**config.mk**
```make
export PLATFORM = asap7
export DESIGN_NAME = usb_transaction_controller
export DESIGN_NICKNAME = d
export VERILOG_FILES = /design/src/rtl/usb_transaction_controller.sv
export SDC_FILE = /design/constraint.sdc
export NUM_CORES = 1
export LEC_CHECK = 0
export BUFFER_PORTS_ARGS = -buffer_cell BUFx2_ASAP7_75t_R
export CAP_MARGIN = 10
export CORE_ASPECT_RATIO = 1.4
export CORE_MARGIN = 2
export CORE_UTILIZATION = 35
export CORNER = WC
export CTS_CLUSTER_DIAMETER = 40
export CTS_CLUSTER_SIZE = 8
export DETAILED_ROUTE_END_ITERATION = 16
export PLACE_DENSITY_LB_ADDON = 0.3
export SETUP_SLACK_MARGIN = 5.0
export SLEW_MARGIN = 10
export SYNTH_ARGS = -nofsm -noshare
export SYNTH_HDL_FRONTEND = slang
export SYNTH_SLANG_ARGS = --single-unit
```
**constraint.sdc**
```tcl
# times in ps, capacitances in fF
create_clock -name clk -period 770 [get_ports clk]
set_clock_uncertainty 5 [all_clocks]
set_input_delay 0 -clock clk [delete_from_list [all_inputs] [get_ports clk]]
set_output_delay 0 -clock clk [all_outputs]
set_load 0.5 [all_outputs]
```
**src/rtl/usb_transaction_controller.sv**
```systemverilog
// USB endpoint transaction sequencer: reacts to decoded RX tokens, launches TX
// packets from the software TX-control register and abandons stalled handshakes.
module usb_transaction_controller #(
   parameter int unsigned TIMEOUT_CYC = 255,
   parameter int unsigned OCC_W       = 7
) (
   input  logic             clk,
   input  logic             n_rst,
   input  logic [2:0]       rx_packet,
   input  logic             rx_data_ready,
   input  logic             rx_error,
   input  logic             tx_transfer_active,
   input  logic             tx_error,
   input  logic [OCC_W-1:0] buffer_occupancy,
   input  logic [1:0]       tx_ctrl,
   output logic [1:0]       tx_packet,
   output logic             tx_start,
   output logic             clear_tx_control,
   output logic             d_mode,
   output logic             xfer_done,
   output logic             timeout,
   output logic             xfer_err,
   output logic [2:0]       ctrl_state
);

   localparam int unsigned CNT_W = $clog2(TIMEOUT_CYC + 1);

   localparam logic [2:0] RX_DATA = 3'd0;
   localparam logic [2:0] RX_IN   = 3'd1;
   localparam logic [2:0] RX_OUT  = 3'd2;
   localparam logic [2:0] RX_ACK  = 3'd3;

   localparam logic [1:0] TXC_NONE = 2'd0;
   localparam logic [1:0] TXC_DATA = 2'd1;
   localparam logic [1:0] TXC_NAK  = 2'd3;

   typedef enum logic [2:0] {
      IDLE     = 3'd0,
      IN_WAIT  = 3'd1,
      TX_SEND  = 3'd2,
      TX_BUSY  = 3'd3,
      WAIT_ACK = 3'd4,
      OUT_DATA = 3'd5
   } state_t;

   state_t           state, state_nxt;
   logic [CNT_W-1:0] cnt, cnt_nxt;
   logic [1:0]       pid, pid_nxt;
   logic             seen_active, seen_nxt;
   logic             start_nxt, done_nxt, timeout_nxt, err_nxt;
   logic             cnt_expired;
   logic             tx_owned_nxt;

   assign cnt_expired  = (cnt == CNT_W'(TIMEOUT_CYC - 1));
   assign tx_owned_nxt = (state_nxt == TX_SEND) || (state_nxt == TX_BUSY);
   assign ctrl_state   = state;

   // Next-state and pulse decode; an arriving packet always beats timeout expiry.
   always_comb begin
      state_nxt   = state;
      pid_nxt     = pid;
      seen_nxt    = seen_active;
      start_nxt   = 1'b0;
      done_nxt    = 1'b0;
      timeout_nxt = 1'b0;
      err_nxt     = 1'b0;
      cnt_nxt     = cnt;

      case (state)
         IDLE: begin
            if (rx_data_ready && rx_packet == RX_IN) begin
               state_nxt = IN_WAIT;
            end else if (rx_data_ready && rx_packet == RX_OUT) begin
               state_nxt = OUT_DATA;
            end
         end
         IN_WAIT: begin
            if (tx_ctrl != TXC_NONE) begin
               state_nxt = TX_SEND;
               start_nxt = 1'b1;
               // Nothing buffered to send: answer the IN with NAK instead of DATA.
               pid_nxt   = (tx_ctrl == TXC_DATA && buffer_occupancy == '0) ? TXC_NAK : tx_ctrl;
            end else if (cnt_expired) begin
               state_nxt   = IDLE;
               timeout_nxt = 1'b1;
            end
         end
         TX_SEND: begin
            state_nxt = TX_BUSY;
            seen_nxt  = 1'b0;
         end
         TX_BUSY: begin
            if (tx_transfer_active) begin
               seen_nxt = 1'b1;
            end
            if (tx_error) begin
               state_nxt = IDLE;
               err_nxt   = 1'b1;
            end else if (seen_active && !tx_transfer_active) begin
               if (pid == TXC_DATA) begin
                  state_nxt = WAIT_ACK;
               end else begin
                  state_nxt = IDLE;
                  done_nxt  = 1'b1;
               end
            end
         end
         WAIT_ACK: begin
            if (rx_data_ready) begin
               state_nxt = IDLE;
               done_nxt  = (rx_packet == RX_ACK);
               err_nxt   = (rx_packet != RX_ACK);
            end else if (cnt_expired) begin
               state_nxt   = IDLE;
               timeout_nxt = 1'b1;
            end
         end
         OUT_DATA: begin
            if (rx_data_ready) begin
               state_nxt = IDLE;
               done_nxt  = (rx_packet == RX_DATA) && !rx_error;
               err_nxt   = (rx_packet != RX_DATA) || rx_error;
            end else if (cnt_expired) begin
               state_nxt   = IDLE;
               timeout_nxt = 1'b1;
            end
         end
         default: begin
            state_nxt = IDLE;
         end
      endcase

      if (state_nxt != state) begin
         cnt_nxt = '0;
      end else if ((state == IN_WAIT || state == WAIT_ACK || state == OUT_DATA) && cnt != '1) begin
         cnt_nxt = cnt + CNT_W'(1);
      end
   end

   // State, counter and registered outputs.
   always_ff @(posedge clk) begin
      if (!n_rst) begin
         state            <= IDLE;
         cnt              <= '0;
         pid              <= TXC_NONE;
         seen_active      <= 1'b0;
         tx_packet        <= TXC_NONE;
         tx_start         <= 1'b0;
         clear_tx_control <= 1'b0;
         d_mode           <= 1'b0;
         xfer_done        <= 1'b0;
         timeout          <= 1'b0;
         xfer_err         <= 1'b0;
      end else begin
         state            <= state_nxt;
         cnt              <= cnt_nxt;
         pid              <= pid_nxt;
         seen_active      <= seen_nxt;
         tx_packet        <= tx_owned_nxt ? pid_nxt : TXC_NONE;
         tx_start         <= start_nxt;
         clear_tx_control <= start_nxt;
         d_mode           <= tx_owned_nxt;
         xfer_done        <= done_nxt;
         timeout          <= timeout_nxt;
         xfer_err         <= err_nxt;
      end
   end

endmodule

```
* Yosys cells after proc, flatten, opt, wreduce, memory -nomap -nowiden
Index checks and enable logic that the tools add are counted.
** Word-level totals
- Output and inout port bits :: 11
- Memory bits (read-only) :: 0
- Word-level logic and storage cells :: 81
- Bits in writable memories :: 0
- Memories :: 0
- Bits of input ports :: 18
- Register bits :: 21
- Bits in latches :: 0
** Cells by class
- Equal/unequal tests :: 17
- Mux-type cells :: 29
- Add/subtract/negate cells :: 1
- Multipliers :: 0
- Magnitude comparators :: 0
- Shift-type cells :: 0
- Reductions and logical operators :: 23
- Bitwise operators :: 1
- Div/mod/pow operators :: 0
** Operators with widths (number)
- 3-bit 2-to-1 mux :: 8
- 3-bit by 2-bit == test with 1-bit output (second input constant) :: 6
- 3-bit case mux with 5 select lines :: 1
- 1-bit 2-to-1 mux :: 13
- 8-bit by 1-bit adder with 8-bit output (second input constant) :: 1
- 8-bit == test (second input constant) :: 1
- 8-bit inequality test (second input constant) :: 1
- 7-bit logical NOT :: 1
- 3-bit by 1-bit == test with 1-bit output (second input constant) :: 2
- 3-bit == test (second input constant) :: 2
- 1-bit logical AND :: 6
- 3-bit logical NOT :: 2
- 2-bit 2-to-1 mux :: 3
- 1-bit case mux with 3 select lines :: 2
- 2-bit AND reduction :: 3
- 2-bit by 1-bit == test with 1-bit output (second input constant) :: 2
- 1-bit logical OR :: 4
- 1-bit case mux with 2 select lines :: 2
- 2-bit nonzero test :: 2
- 2-bit OR reduction :: 2
- 3-bit by 2-bit inequality test with 1-bit output (second input constant) :: 1
- 3-bit inequality test :: 1
- 3-bit nonzero test :: 1
- 1-bit logical NOT :: 2
- 2 further kinds :: 2

* Logic depth before layout (Yosys ltp)
Gate-level depths: netlist of run 1.
- Depth in word-level cells :: 8
- Mapped depth :: 6
- Gate-level depth less buffers :: 5

* Worst setup path after synthesis of run 1
Ideal clock, no wire load.
- Path type :: flip-flop to flip-flop
- Start :: reg state[2], in the netlist ctrl_state[2]
- End :: reg cnt[3]
- Library setup time :: 29.2 ps
- Required time :: 735.8 ps
- Buffers on the path :: 1
- Arrival :: 336.7 ps
- Cell stages (with the launch flop) :: 7
- Setup slack :: 399.1 ps
- Clock period less this slack :: 370.9 ps
- Cell sequence :: DFFHQNx1 BUFx6f NAND2x2 NAND3x2 OR4x2 XOR2x2 AND3x2
** On the way
- Word-level cells in the longest chain between the ends :: 5
- Elaborated cells on any way between the ends :: 20
- Classes of those cells :: 6 x eq/ne; 8 x mux; 6 x reduce/logical
** Ends and longest elaborated chain
- start: declaration :: RTL line 46 : state_t state, state_nxt;
- start signal: assignment :: RTL line 155 : state <= state_nxt;
- 3-bit == test (tied with other cells) :: RTL line 69, 135
- 2-bit OR reduction (no source line) (tied with other cells)
- 3-bit case mux with 5 select lines :: RTL line 69 : case (state)
- 3-bit inequality test :: RTL line 133 : if (state_nxt != state) begin
- 2-bit OR reduction (no source line)
- end signal: assignment :: RTL line 156 : cnt <= cnt_nxt;
- end: declaration :: RTL line 47 : logic [CNT_W-1:0] cnt, cnt_nxt;
Several ways; a longest one is shown, not always the timed one.
A chain may end at the register's enable or synchronous reset.

* Worst setup path after layout of run 1
- Start :: reg state[1], in the netlist ctrl_state[1]
- End :: reg cnt[1]
The elaborated chain is that of the path after synthesis.

==> impl_metrics.tcl, run 1 <==
set metrics [dict create \
    grt_pass1_vias 1296 \
    wl_per_cell_um 1.50 \
    worst_path_most_repeated_cell "AND4x2" \
    fmax_ghz 2.14 \
    start_kind "flop" \
    synth.yosys.seq_area_share_pct 34.7 \
    drt_first_pass_iters 2 \
    syn_nets 150 \
    route.m3.wl_um 187 \
    syn_avg_cell_area_um2 0.127 \
    cap_violations 0 \
    hold_violations 0 \
    fin_area_um2 21.1 \
    synthTopCellsByCount "20 x DFFHQNx1, 15 x INVx1, 9 x NAND2x1" \
    yosysMostFrequentCell "DFFHQNx1" \
    htreeDepth 1 \
    period_share_pct 60.6 \
    routed_via_density 5.65 \
    async_reset_ff_share_pct 0 \
    cp.arrival_ps 512 \
    yosys.area.top_type "DFFHQNx1" \
    startpoint "ctrl_state[1]$_SDFF_PN0_" \
    pre_cts_ws_ps 315 \
    p_leak_uw 0.264 \
    n_antenna_cell 0 \
    place_area_um2 19.9 \
    grt_start_max_net_pins 13 \
    cts_sinks 20 \
    top_layer "M5" \
    drt_wl_total_um 343 \
    max-clock-path-buffers 2 \
    instances_no_fill 228 \
    finalSetupViolCount 0 \
    finalSetupTns_ps 0 \
    dp_cells 211 \
    hold_class "in -> reg" \
    rows 29 \
    postLayoutCoreUtil_pct 46.6 \
    gp_congestion 0.479 \
    clock_latency_ps 70 \
    ant_nets 0 \
    grt_usage_pct 3.57 \
    cts_inserted_buffers 3 \
    fin_crit_ps 467 \
    ff2ff_path_depth 5 \
    cts_resized 0 \
    cts_root_buf "BUFx2" \
    vias 1289 \
    netlist_instances 132 \
    fillers 229 \
    drc 0 \
    r2r_end "cnt[1]$_SDFFE_PP0P_" \
    ir_drop_uv 1350 \
    clk_pin_slew_ps 57 \
    initial_core_util_pct 37.2 \
    hpwl_um 277 \
    die-area_um2 120 \
    coreArea_um2 45.2 \
    rsz0062_at_grt "false" \
    synth_area_um2 16.8 \
    wl_m2_um 115 \
    crit_cells 5 \
    critPathTopFamily "simple AND/OR/NAND/NOR gates" \
    r2r-start "ctrl_state[1]$_SDFF_PN0_" \
    cts_tree "done" \
    critical_path_class "reg -> reg" \
    nNetsFinal 189 \
    setup_slack_ps 303 \
    tightest_slew_ps 177 \
    worst_path_largest_cell_delay_ps 161 \
    synth_cell_types 34 \
    rrSetupSlack_ps 303 \
    slew_viol_final 0 \
    gr-total-overflow 0 \
    power.density_nw_per_um2 2210 \
    relSlewSlack_pct 44.8 \
    synth_ff_type "DFFHQNx1" \
    grt_pass1_wl_um 573 \
    crit_path_end "cnt[1]$_SDFFE_PP0P_" \
    ys_seq_elements 20 \
    drive_above_1_share_pct 48.2 \
    worst-path-buf-inv 1 \
    cts_setup_buffers 0 \
    hold_depth 4 \
    cp-end-kind "flop" \
    area_delta_synth_final_pct 25.5 \
    ys_top_cells_by_area "DFFHQNx1 35%, NAND2x1 4.7%, AO21x1 4.2%, INVx1 3.9%, NOR2x1 3.6%" \
    numPortBuffers 28 \
    outcome "complete, no violations" \
    required_ps 815 \
    wl_m4_um 18 \
    path_cells "INVx1 -> NAND2x1 -> AO32x1 -> AND4x2 -> AND4x2" \
    synth_top_area_share_pct 34.7 \
    die_w_um 9.86 \
    io_pins 29 \
    synth_warnings 1 \
    drtIter0Drc 25 \
    slowest_stage "DFFHQNx1" \
    path_max_fanout 12 \
    die_h_um 12.2 \
]
routing by layer:
layer	vias up	GRT usage [%]
M7	-	0
M6	0	0
M5	0	1.41
M4	24	1.16
M3	65	8.18
M2	669	6.34
M1	531	-
worst min path at each step:
stage                                to  slack [ps]                from
3_5_place_dp   seen_active$_SDFFE_PN0P_          49  tx_transfer_active
6_report       ctrl_state[2]$_SDFF_PN0_           5        rx_packet[0]
5_1_grt        ctrl_state[2]$_SDFF_PN0_           5        rx_packet[0]
2_1_floorplan  seen_active$_SDFFE_PN0P_          15  tx_transfer_active
4_1_cts        ctrl_state[2]$_SDFF_PN0_           2        rx_packet[0]
3_3_place_gp   seen_active$_SDFFE_PN0P_          46  tx_transfer_active
per-stage QoR:
| stage | total power (uW) | hold slack [ps] |
|---|---|---|
| final | 46.6 | 4.56 |
| after CTS | 46.8 | 2.37 |
| after global placement | 35.3 | 46.3 |
| after floorplan | 33.2 | 14.7 |
| after global routing | 48.1 | 4.60 |
| after detailed placement | 35.4 | 49.0 |
state kept, by name, indices dropped and copies added (netlist names), 2 cells and up:
| register | count |
|---|---|
| tx_packet | 2 |
| ctrl_state | 3 |
| pid | 2 |
| cnt | 8 |
cell families (layout without fill, tap and decap cells):
family	after synthesis	count (layout)	synth area share, %
AND/OR/NAND/NOR	62	62	37.8
flip-flops	20	20	34.7
XOR/XNOR	4	4	3.82
AO/OA/AOI/OAI	22	22	14.7
buffers and inverters	24	62	8.93
where the power goes:
part	internal, uW	switching (uW)	total (uW)
clock	3.61	7.83	11.4
sequential	25.0	0.927	25.9
combinational	4.67	4.35	9.23
layout by cell type, fill, tap and decap left out:
cell type and count:
OAI21x1 3, AND4x1 4, AND4x2 5, BUFx2 44, XOR2x2 3, OA21x2 6, OR4x1 6, AO21x1 8
AO31x2 1, AO32x1 1, NOR2x1 7, NOR3x1 1, OR3x1 6, INVx1 15, OAI22x1 1, INVx3 2
INVx4 1, AND3x1 4, AND2x2 4, OR4x2 2, AOI221x1 1, DFFHQNx1 20, XNOR2x2 1, NAND2x2 1
AND3x2 5, AND3x4 1, OR3x2 2, AOI21x1 1, OR5x1 1, NAND3x2 1, NAND2x1 9, OR2x2 3
tightest hold or removal path, stage by stage:
cell	delay (ps)
BUFx2	26
OR5x1	30
AND3x1	37
NOR2x1	15
cell type report:
class                           count  area, um2  share of cell area, %
Multi-Input combinational cell     88       9.48                   44.9
Sequential cell                    20       5.83                   27.6
Timing Repair Buffer               41       2.99                   14.2
Tap cell                           58       1.69                   8.02
Inverter                           17      0.816                   3.87
Clock buffer                        3      0.219                   1.04
Clock inverter                      1     0.0729                  0.346
timing repair:
item / in CTS / in global routing
hold buffers: 13 / 0
hold endpoints to repair: 12 / 0
setup endpoints to repair: 0 / 0
Note: power is estimated with default switching activity, not from simulation.
==> run 2: changes to the inputs <==
==> constraint.sdc (replaced) <==
# times in ps, capacitances in fF
create_clock -name clk -period 400 [get_ports clk]
set_clock_uncertainty 5 [all_clocks]
set_input_delay 0 -clock clk [delete_from_list [all_inputs] [get_ports clk]]
set_output_delay 0 -clock clk [all_outputs]
set_load 0.5 [all_outputs]
==> run 2 against run 1 <==
  * Register-to-register slack lost 290 ps
  * Fmax increased by 22%
  * Final area grew 5.3%
==> impl_metrics.tcl, run 2 (synthesized netlist as in run 1, its figures left out) <==
set metrics [dict create \
    outcome "complete, no violations" \
    r2r_end "cnt[2]$_SDFFE_PP0P_" \
    rrSetupSlack_ps 18 \
    ff2ff_path_depth 6 \
    relSlewSlack_pct 70.8 \
    pre_cts_ws_ps 18.9 \
    ir_drop_uv 2400 \
    finalSetupTns_ps 0 \
    critical_path_class "reg -> reg" \
    gr-total-overflow 0 \
    grt_start_max_net_pins 12 \
    layout_common_cells "55 x BUFx2, 20 x DFFHQNx1, 15 x INVx1" \
    r2r-start "ctrl_state[2]$_SDFF_PN0_" \
    vias 1321 \
    top_layer "M5" \
    n_antenna_cell 0 \
    setup_slack_ps 18.0 \
    die_w_um 9.86 \
    required_ps 444 \
    slew_viol_final 0 \
    cp-end-kind "flop" \
    largest_register_ffs 8 \
    rsz0062_at_grt "false" \
    drt_first_pass_iters 3 \
    hold_violations 0 \
    ant_nets 0 \
    clock_latency_ps 69 \
    cts_root_buf "BUFx2" \
    numPortBuffers 28 \
    wl_per_cell_um 1.48 \
    routed_via_density 5.46 \
    start_kind "flop" \
    top_register "cnt" \
    htreeDepth 1 \
    p_leak_uw 0.289 \
    max-clock-path-buffers 2 \
    cts_tree "done" \
    wl_m4_um 15 \
    cp.arrival_ps 426 \
    cap_violations 0 \
    grt_pass1_wl_um 590 \
    fmax_ghz 2.62 \
    gp_congestion 0.491 \
    die-area_um2 120 \
    coreArea_um2 45.2 \
    startpoint "ctrl_state[2]$_SDFF_PN0_" \
    io_pins 29 \
    crit_path_end "cnt[2]$_SDFFE_PP0P_" \
    drive_above_1_share_pct 52.2 \
    nNetsFinal 203 \
    path_max_fanout 8 \
    cts_sinks 20 \
    grt_pass1_vias 1361 \
    hpwl_um 301 \
    clk_pin_slew_ps 54 \
    drt_wl_total_um 357 \
    initial_core_util_pct 37.2 \
    hold_class "in -> reg" \
    fin_crit_ps 382 \
    tightest_slew_ps 93.4 \
    route.m3.wl_um 197 \
    wl_m2_um 120 \
    drtIter0Drc 15 \
    grt_usage_pct 3.64 \
    cts_inserted_buffers 3 \
    rows 29 \
    period_share_pct 95.5 \
    die_h_um 12.2 \
    power.density_nw_per_um2 4170 \
    area_delta_synth_final_pct 32.1 \
    layout_commonest_cell "BUFx2" \
    finalSetupViolCount 0 \
    drc 0 \
]
## run 2: changes by cell type in the layout (fill, tap and decap cells not counted)
cell,previous run,this run
BUFx2,44,55
BUFx3,0,3
BUFx4f,0,1
INVx3,2,1
## run 2: layout make-up
cell class              count  area, um2
fillers                   252       23.0
multi-input cells          88       9.48
flip-flops and latches     20       5.83
repair buffers             55       4.05
well taps                  58       1.69
inverters                  17      0.816
clock buffers               4      0.335
## run 2: worst min path at each step
stage                                   from                        to  slack [ps]  cells past startpoint
after detailed placement  tx_transfer_active  seen_active$_SDFFE_PN0P_          48                      3
final                           rx_packet[0]  ctrl_state[2]$_SDFF_PN0_           2                      4
after global placement    tx_transfer_active  seen_active$_SDFFE_PN0P_          47                      3
after floorplan           tx_transfer_active  seen_active$_SDFFE_PN0P_          15                      2
after CTS                       rx_packet[0]  ctrl_state[2]$_SDFF_PN0_           2                      4
after global routing            rx_packet[0]  ctrl_state[2]$_SDFF_PN0_           2                      4
## run 2: what timing repair did
action,in CTS,in global routing
setup buffers,0,1
hold endpoints to repair,12,0
setup endpoints to repair,0,3
gates resized for setup,0,2
hold buffers,13,0
## run 2: where the power goes
part / internal [uW] / leakage, uW / switching [uW]
clock network: 9.58 / 0.00471 / 14.4
registers: 48.0 / 0.0506 / 0.735
logic: 9.94 / 0.234 / 9.65
## run 2: through the flow
stage | utilization [%] | cell area [um2] | instances | power, uW | hold slack (ps)
floorplan | - | 16.8 | 132 | 63.6 | 14.7
global placement | 46.0 | 20.8 | 224 | 68.9 | 46.7
detailed placement | 46.0 | 20.8 | 224 | 69.1 | 47.6
CTS | 48.9 | 22.1 | 241 | 92.8 | 1.84
global route | 49.1 | 22.2 | 242 | 95.7 | 1.65
finish | 49.1 | 22.2 | 242 | 92.6 | 2.07
## run 2: critical path: stages (launching register included)
cell	delay (ps)
DFFHQNx1	122
BUFx3	53
NOR2x1	19
AO21x1	30
AO21x1	30
OA21x2	48
AND4x2	56
## run 2: per-layer routing
metal  GRT usage (%)  vias up
M4              1.13       23
M1                 -      559
M6                 0        0
M2              6.23      690
M3              8.56       49
M7                 0        -
M5              1.51        0
==> run 3: changes to the inputs <==
--- a/config.mk
+++ b/config.mk
@@ -5,7 +5,7 @@
 export SDC_FILE = /design/constraint.sdc
 export NUM_CORES = 1
 export LEC_CHECK = 0
-export BUFFER_PORTS_ARGS = -buffer_cell BUFx2_ASAP7_75t_R
+export BUFFER_PORTS_ARGS = -buffer_cell BUFx4_ASAP7_75t_R
 export CAP_MARGIN = 10
 export CORE_ASPECT_RATIO = 1.4
 export CORE_MARGIN = 2
==> run 3 against run 2 <==
  * Routed wire length up 3.9%
  * Via count grew 1.6%
  * Sequential share of layout area shrank 0.96 points
  * Combinational power rose by 11%
  * Worst setup slack worse by 4.4 ps
  * Power increased by 0.44%
  * Largest power group unchanged
  * Critical path type unchanged
==> impl_metrics.tcl, run 3 (synthesized netlist as in run 1, its figures left out) <==
set metrics [dict create \
    numPortBuffers 28 \
    tightest_slew_ps 95.5 \
    relSlewSlack_pct 70.2 \
    die-area_um2 120 \
    critical_path_class "reg -> reg" \
    die_w_um 9.86 \
    drtIter0Drc 10 \
    top_register "cnt" \
    instances_no_fill 243 \
    hold_violations 0 \
    gr-total-overflow 0 \
    holdCritStartpoint "rx_packet[0]" \
    nNetsFinal 204 \
    finalSetupTns_ps 0 \
    finalPower_uw 93.0 \
    layout_common_cells "28 x BUFx2, 28 x BUFx4, 20 x DFFHQNx1" \
    cts_sinks 20 \
    r2r-start "ctrl_state[2]$_SDFF_PN0_" \
    gp_congestion 0.485 \
    drt_wl_total_um 371 \
    grt_start_max_net_pins 13 \
    cts_tree "done" \
    wl_per_cell_um 1.53 \
    drc 0 \
    hpwl_um 304 \
    grt_pass1_vias 1397 \
    grt_pass1_wl_um 604 \
    p_leak_uw 0.321 \
    hold_class "in -> reg" \
    grt_usage_pct 3.81 \
    vias 1342 \
    path_max_fanout 8 \
    finalSetupViolCount 0 \
    fmax_ghz 2.59 \
    cts_inserted_buffers 3 \
    rsz0062_at_grt "false" \
    routed_via_density 5.52 \
    largest_register_ffs 8 \
    clock_latency_ps 71 \
    ir_drop_uv 2150 \
    fin_crit_ps 386 \
    ant_nets 0 \
    drt_first_pass_iters 2 \
    clk_pin_slew_ps 56 \
    hold_slack_ps 9.01 \
    max-clock-path-buffers 2 \
    cp-end-kind "flop" \
    io_pins 29 \
    die_h_um 12.2 \
    start_kind "flop" \
    cp.arrival_ps 433 \
    cap_violations 0 \
    rows 29 \
    n_antenna_cell 0 \
    period_share_pct 96.6 \
    htreeDepth 1 \
    drive_above_1_share_pct 52.4 \
    outcome "complete, no violations" \
    slew_viol_final 0 \
    pre_cts_ws_ps 12.9 \
    dp_cells 224 \
    fillers 237 \
    coreArea_um2 45.2 \
    startpoint "ctrl_state[2]$_SDFF_PN0_" \
    setup_slack_ps 13.6 \
    area_delta_synth_final_pct 37.1 \
    power.density_nw_per_um2 4040 \
    cts_root_buf "BUFx2" \
    required_ps 447 \
    initial_core_util_pct 37.2 \
]
==> run 3: path summary, 6_finish.rpt <==
| kind | to | slack [ps] | depth (start not counted) |
|---|---|---|---|
| setup / recovery | cnt[2]$_SDFFE_PP0P_ | 14 | 5 |
| hold reg to reg | timeout$_SDFF_PN0_ | 77 | 1 |
| setup reg to reg | cnt[2]$_SDFFE_PP0P_ | 14 | 5 |
| hold / removal | ctrl_state[2]$_SDFF_PN0_ | 9 | 4 |
==> run 3: through the flow <==
stage / util (%) / cell area (um2)
CTS: 50.5 / 22.9
floorplan: - / 16.8
detailed placement: 47.8 / 21.6
global placement: 47.8 / 21.6
global route: 51.0 / 23.1
finish: 51.0 / 23.1
==> run 3: report_power, final <==
group	internal (uW)	switching, uW
sequential	48.1	0.760
clock	6.95	15.3
combinational	11.9	9.74
==> run 3: area by class of cell <==
type                       instances  area [um2]  area share [%]
clock buffer                       3       0.219           0.949
clock inverter                     1      0.0729           0.316
timing repair buffer              56        4.94            21.4
multi-input combinational         88        9.48            41.1
tap                               58        1.69            7.34
inverter                          17       0.816            3.54
sequential                        20        5.83            25.3
==> run 3: timing repair <==
item	CTS	global route
endpoints found under the setup margin	0	3
hold buffers	13	1
endpoints found under the hold margin	12	1
resized for setup	0	3
setup buffers	0	1
==> run 3: critical path, cell delays in order, from the launching register on <==
cell,delay (ps)
DFFHQNx1,124
BUFx3,54
AND2x2,39
OA21x2,39
OA21x2,49
AND4x2,56
==> run 3: routing by layer <==
| layer | vias up | GRT usage, % | routed length [um] | share of wire (%) |
|---|---|---|---|---|
| M1 | 561 | - | - | - |
| M2 | 694 | 6.16 | 116 | 31 |
| M3 | 63 | 9.06 | 208 | 56 |
| M4 | 24 | 1.16 | 20 | 5.4 |
| M5 | 0 | 1.88 | 25 | 6.7 |
| M6 | 0 | 0 | 0 | 0 |
| M7 | - | 0 | 0 | 0 |
